File: src/rtl/instr_fetch.sv
// instr_fetch: initiator side of the instruction-memory read interface.
// Owns the PC, issues one word-aligned read at a time, buffers the returned
// words in a small prefetch FIFO and hands {pc, instr} pairs to decode.
//
// Ports:
//   clk, rst_n                 clock (rising edge), synchronous active-low reset
//   mem_req, mem_addr          read request / byte address (held until mem_ack)
//   mem_ack, mem_instr         one-cycle response pulse and returned word
//   redirect_valid/_pc         one-cycle flush-and-refetch from execute
//   if_valid, if_ready         handshake to decode (pop on valid && ready)
//   if_instr, if_pc            FIFO head entry (zero when empty)
//
// Optional build macro FETCH_TRACE_EN: adds a fetched-instruction counter and
// $display tracing of accepted fetches and redirects. Ports and timing are
// unchanged.
//
// state | meaning
// ------+---------------------------------------------------------------
// IDLE  | one cycle after reset, no request
// REQ   | request to pc outstanding (mem_req may be low for one cycle
//       | straight after a redirect)
// FULL  | FIFO full, no request; wait for decode to pop
module instr_fetch #(
  parameter logic [31:0] RESET_PC   = 32'd0,
  parameter logic [31:0] PC_STEP    = 32'd4,
  parameter int          FIFO_DEPTH = 2
) (
  input  logic        clk,
  input  logic        rst_n,
  output logic        mem_req,
  output logic [31:0] mem_addr,
  input  logic        mem_ack,
  input  logic [31:0] mem_instr,
  input  logic        redirect_valid,
  input  logic [31:0] redirect_pc,
  output logic        if_valid,
  input  logic        if_ready,
  output logic [31:0] if_instr,
  output logic [31:0] if_pc
);

  localparam int AW = (FIFO_DEPTH > 1) ? $clog2(FIFO_DEPTH) : 1;
  localparam int CW = AW + 1;
  localparam logic [CW-1:0] DEPTH_C = CW'(FIFO_DEPTH);

  typedef enum logic [1:0] {IDLE, REQ, FULL} state_t;

  state_t          state_q, state_d;
  logic [31:0]     pc_q, pc_d;
  logic            mem_req_q, mem_req_d;
  logic [31:0]     mem_addr_q, mem_addr_d;
  logic [31:0]     fifo_pc_q    [FIFO_DEPTH];
  logic [31:0]     fifo_pc_d    [FIFO_DEPTH];
  logic [31:0]     fifo_instr_q [FIFO_DEPTH];
  logic [31:0]     fifo_instr_d [FIFO_DEPTH];
  logic [AW-1:0]   wr_ptr_q, wr_ptr_d;
  logic [AW-1:0]   rd_ptr_q, rd_ptr_d;
  logic [CW-1:0]   count_q, count_d;
  logic [CW-1:0]   count_after;
  logic            push;
  logic            pop;
  logic [31:0]     redirect_tgt;

  assign redirect_tgt = redirect_pc & ~32'h3;

  // An ack only counts against a live request; a redirect discards it.
  assign push = (state_q == REQ) && mem_req_q && mem_ack && !redirect_valid;
  assign pop  = (count_q != '0) && if_ready;

  always_comb begin
    count_after  = count_q + CW'(push) - CW'(pop);
    state_d      = state_q;
    pc_d         = pc_q;
    mem_req_d    = mem_req_q;
    mem_addr_d   = mem_addr_q;
    wr_ptr_d     = wr_ptr_q;
    rd_ptr_d     = rd_ptr_q;
    count_d      = count_after;
    fifo_pc_d    = fifo_pc_q;
    fifo_instr_d = fifo_instr_q;

    if (push) begin
      fifo_pc_d[wr_ptr_q]    = pc_q;
      fifo_instr_d[wr_ptr_q] = mem_instr;
      wr_ptr_d               = wr_ptr_q + 1'b1;
    end
    if (pop) begin
      rd_ptr_d = rd_ptr_q + 1'b1;
    end

    if (redirect_valid) begin
      // Any outstanding request is dropped: mem_req goes low for one cycle
      // and comes back up at the new target.
      state_d    = REQ;
      pc_d       = redirect_tgt;
      mem_req_d  = 1'b0;
      mem_addr_d = redirect_tgt;
      wr_ptr_d   = '0;
      rd_ptr_d   = '0;
      count_d    = '0;
    end else begin
      case (state_q)
        IDLE: begin
          state_d    = REQ;
          mem_req_d  = 1'b1;
          mem_addr_d = pc_q;
        end
        REQ: begin
          if (!mem_req_q) begin
            mem_req_d  = 1'b1;
            mem_addr_d = pc_q;
          end else if (push) begin
            pc_d       = pc_q + PC_STEP;
            mem_addr_d = pc_q + PC_STEP;
            if (count_after < DEPTH_C) begin
              mem_req_d = 1'b1;
            end else begin
              state_d   = FULL;
              mem_req_d = 1'b0;
            end
          end
        end
        FULL: begin
          if (pop) begin
            state_d    = REQ;
            mem_req_d  = 1'b1;
            mem_addr_d = pc_q;
          end
        end
        default: begin
          state_d   = IDLE;
          mem_req_d = 1'b0;
        end
      endcase
    end
  end

  always_ff @(posedge clk) begin
    if (!rst_n) begin
      state_q    <= IDLE;
      pc_q       <= RESET_PC;
      mem_req_q  <= 1'b0;
      mem_addr_q <= RESET_PC;
      wr_ptr_q   <= '0;
      rd_ptr_q   <= '0;
      count_q    <= '0;
      for (int i = 0; i < FIFO_DEPTH; i++) begin
        fifo_pc_q[i]    <= '0;
        fifo_instr_q[i] <= '0;
      end
    end else begin
      state_q      <= state_d;
      pc_q         <= pc_d;
      mem_req_q    <= mem_req_d;
      mem_addr_q   <= mem_addr_d;
      wr_ptr_q     <= wr_ptr_d;
      rd_ptr_q     <= rd_ptr_d;
      count_q      <= count_d;
      fifo_pc_q    <= fifo_pc_d;
      fifo_instr_q <= fifo_instr_d;
    end
  end

  assign mem_req  = mem_req_q;
  assign mem_addr = mem_addr_q;
  assign if_valid = (count_q != '0);
  // Head is forced to zero when empty so stale entries never leak out.
  assign if_pc    = if_valid ? fifo_pc_q[rd_ptr_q]    : 32'd0;
  assign if_instr = if_valid ? fifo_instr_q[rd_ptr_q] : 32'd0;

`ifdef FETCH_TRACE_EN
  logic [31:0] fetch_cnt_q;
  logic [31:0] fetch_cnt_d;

  assign fetch_cnt_d = fetch_cnt_q + 32'd1;

  always_ff @(posedge clk) begin
    if (!rst_n) begin
      fetch_cnt_q <= '0;
    end else begin
      if (push) begin
        fetch_cnt_q <= fetch_cnt_d;
        $display("fetch: pc=%h instr=%h count=%0d time=%0t",
                 pc_q, mem_instr, fetch_cnt_d, $time);
      end
      if (redirect_valid) begin
        $display("redirect: pc=%h time=%0t", redirect_tgt, $time);
      end
    end
  end
`endif

endmodule

File: config.mk
export PLATFORM = asap7
export DESIGN_NAME = instr_fetch
export DESIGN_NICKNAME = d
export VERILOG_FILES = /design/src/rtl/instr_fetch.sv
export SDC_FILE = /design/constraint.sdc
export NUM_CORES = 1
export LEC_CHECK = 0
export ABC_CLOCK_PERIOD_IN_PS = 651
export BUFFER_PORTS_ARGS = -buffer_cell BUFx2_ASAP7_75t_R
export CORE_MARGIN = 1
export CORE_UTILIZATION = 60
export CORNER = TC
export CTS_BUF_LIST = BUFx16f_ASAP7_75t_R
export DETAILED_ROUTE_END_ITERATION = 8
export HOLD_SLACK_MARGIN = 8.0
export PLACE_DENSITY = 0.82
export SYNTH_ARGS = -nofsm -noshare
export SYNTH_HDL_FRONTEND = slang
export SYNTH_SLANG_ARGS = --single-unit
export TNS_END_PERCENT = 50
File: constraint.sdc
# times in ps, capacitances in fF
create_clock -name clk -period 651 [get_ports clk]
set_clock_uncertainty 10 [all_clocks]
set_input_delay 97.65 -clock clk [delete_from_list [all_inputs] [get_ports clk]]
set_output_delay 97.65 -clock clk [all_outputs]
set_load 2 [all_outputs]
==> run metrics <==
post-DR vias/cell 7.654; Syn. warnings 1; final setup TNS 0 ps; Peak supply drop 2.837 mV; kind of critical path flop to output port; drt total wl 2815 microns; Flop pwr share 46.4%; Fin. Hold Viols 0; worst hold endpoint mem_addr[27]; most frequent cells in the layout NAND2x1, OA211x2, DFFHQNx1; hold buffers post-CTS 0; RSZ-0062 raised after global routing false; Post-Synthesis Cell Area 143.7 sq um; CTS clk-pin slew, worst paths 15 ps; hold slack 54.52 ps; crit start category flop; LEAKAGE 157.1 nW; hold path start mem_addr[27]; CTS root buf BUFx16f; largest net degree at the start of global routing 171; Longest Clk Path Bufs 2; crit-path max FO 78; Final Cycle Share about 73%; status finished clean; DIE HEIGHT 17.47 microns; vias in the first global route 9250; worst skew pair latency 62 ps; cells on worst reg2reg path 6; hold depth 1; total CTS buffers 17; Cell Rows between 50 and 60; part of the power in the clock network 44.7%; count of port buffers added during placement 160; Final GP Congestion 0.5415; Synth-to-Final Area Change 11.76%; NetSw 0.0002036 W; most common cell after layout, fill and taps aside NAND2x1; Mapped Cells 1140; CP required around 540 ps; count of final max-slew check failures 0; first-pass GRT wire length 4448 microns; Internal 0.0006002 W; Starting Density 60.45%; min Tclk post-route 474.6 ps; overall routing resource usage 11.00%; I/O pin count about 170; fraction of layout cells with a size suffix above 1 between 40 and 50%; antenna cell count 0; Seq/Total Area, Yosys 38.77%; HP Class flop to flop; RR Endpoint fifo_pc_q[8]; #FFs+latches synth between 150 and 200; post-synth cell types 31; Crit. End Element output port; H-tree levels 4; CP arrival 367 ps; buffer count from post-CTS setup fixing 0; max-cap violations 0; Die Area about 310 sq um; Comb power frac 8.9%; Reg2Reg Setup Slack 220 ps; number of detailed-route iterations in the first pass 4; Final setup viols 0; sw frac 25.32%; worst flop-to-flop path startpoint state_q[1]; post-detail-place hpwl 1835 microns; Residual DRC 0; Final nets approximately 1300; Core ar. 237.7 sq um; initial DRC count 328; power per cell area approximately 5000 nW/um^2; fmax 2.107 GHz; Worst Tran Pin Value between 300 and 400 ps; TritonCTS clock tree done; global route overflow 0; wire length per cell 2.070 microns; post-cts resize count 0; normalized max-slew margin 6.212%; Chip Width 17.47 microns; post-route ant nets 0; Vias 10410; Num Clock Sinks 191; synthesized area per cell 0.1260 sq um
routing by layer:
layer	wire length (microns)	share of wire [%]	vias up	GRT usage (%)
M1	-	-	4041	-
M2	1080	38	5553	26.99
M3	1306	46	703	20.80
M4	335	12	113	3.155
M5	93	3.3	0	3.039
M6	0	0	0	0
M7	0	0	-	0
power by group through the flow:
stage	Clock, W	Combinational, W	Sequential [W]
after floorplan	0	0.0000562	0.000380
after global placement	0	0.0000704	0.000382
after detailed placement	0	0.0000707	0.000383
after CTS	0.000362	0.0000712	0.000373
after global routing	0.000372	0.0000749	0.000373
final	0.000360	0.0000716	0.000373
critical path: stages (launching register included):
cell	delay, ps
DFFHQNx3	126
BUFx10	67
NAND2x1	30
OA211x2	29
BUFx2	24
worst max-delay path by stage:
stage / from / to / slack (ps) / cells past startpoint
3_5_place_dp: redirect_valid / fifo_instr_q[61] / 190 / 6
3_3_place_gp: redirect_valid / fifo_instr_q[61] / 190 / 6
4_1_cts: rd_ptr_q / if_pc[18] / 191 / 4
5_1_grt: rd_ptr_q / if_pc[6] / 171 / 4
2_1_floorplan: mem_ack / fifo_instr_q[10] / 308 / 8
6_report: rd_ptr_q / if_pc[4] / 176 / 4
cell families after synthesis:
| kind of cell | share of synthesized area (%) |
|---|---|
| buffers and inverters | 9.336 |
| other | 0.03044 |
| xor gates and xnor gates | 4.536 |
| and+or+nand+nor | 22.64 |
| DFF | 38.77 |
| AOI/OAI and AO/OA | 24.69 |
synth_stat cells:
master / number / area share, %
AND2x2: 18 / 1.1
AND3x1: 18 / 1.1
AND4x1: 1 / 0.071
AO21x1: 15 / 0.91
AO221x1: 6 / 0.61
AO22x1: 1 / 0.091
AO31x2: 1 / 0.16
AO32x1: 6 / 0.49
AOI21x1: 6 / 0.49
AOI221x1: 1 / 0.14
BUFx2: 97 / 4.9
BUFx3: 1 / 0.061
BUFx6f: 3 / 0.30
DFFHQNx1: 191 / 39
INVx1: 133 / 4.0
NAND2x1: 225 / 14
NOR2x1: 19 / 1.2
NOR3x1: 1 / 0.11
OA211x2: 217 / 18
OA21x2: 44 / 3.1
OAI21x1: 13 / 1.1
OR2x2: 15 / 0.91
OR2x4: 2 / 0.16
OR3x1: 37 / 2.3
OR4x1: 19 / 1.3
OR4x2: 2 / 0.16
OR5x1: 7 / 0.57
TIELOx1: 1 / 0.030
XNOR2x1: 7 / 0.85
XNOR2x2: 31 / 3.5
XOR2x2: 2 / 0.22
through the flow:
step                      worst slack [ps]  util, %  instance area, sq um  std cells  total power, W
final                                176.4    67.56                 160.6       1360       0.0008039
after detailed placement             190.1    64.24                 152.7       1328       0.0004533
after global routing                 171.5    67.56                 160.6       1360       0.0008198
after global placement               190.5    64.24                 152.7       1328       0.0004529
after CTS                            190.6    67.56                 160.6       1360       0.0008059
after floorplan                      308.3        -                 143.8       1143       0.0004363
registers in the layout (all words and copies together) (netlist names):
name          count
count_q           2
fifo_instr_q     64
fifo_pc_q        60
mem_addr         30
mem_req           1
pc_q             30
rd_ptr_q          1
state_q           2
wr_ptr_q          1
cell type report:
class,instances,area [sq um]
timing repair buffer,172,13.14
multi-input combinational,714,74.52
fill,1243,77.11
clock buffer,18,5.774
clock inverter,14,2.100
sequential,191,55.72
tie,4,0.1750
tap,114,3.324
inverter,133,5.817
Power figures use the tool's default switching activity.
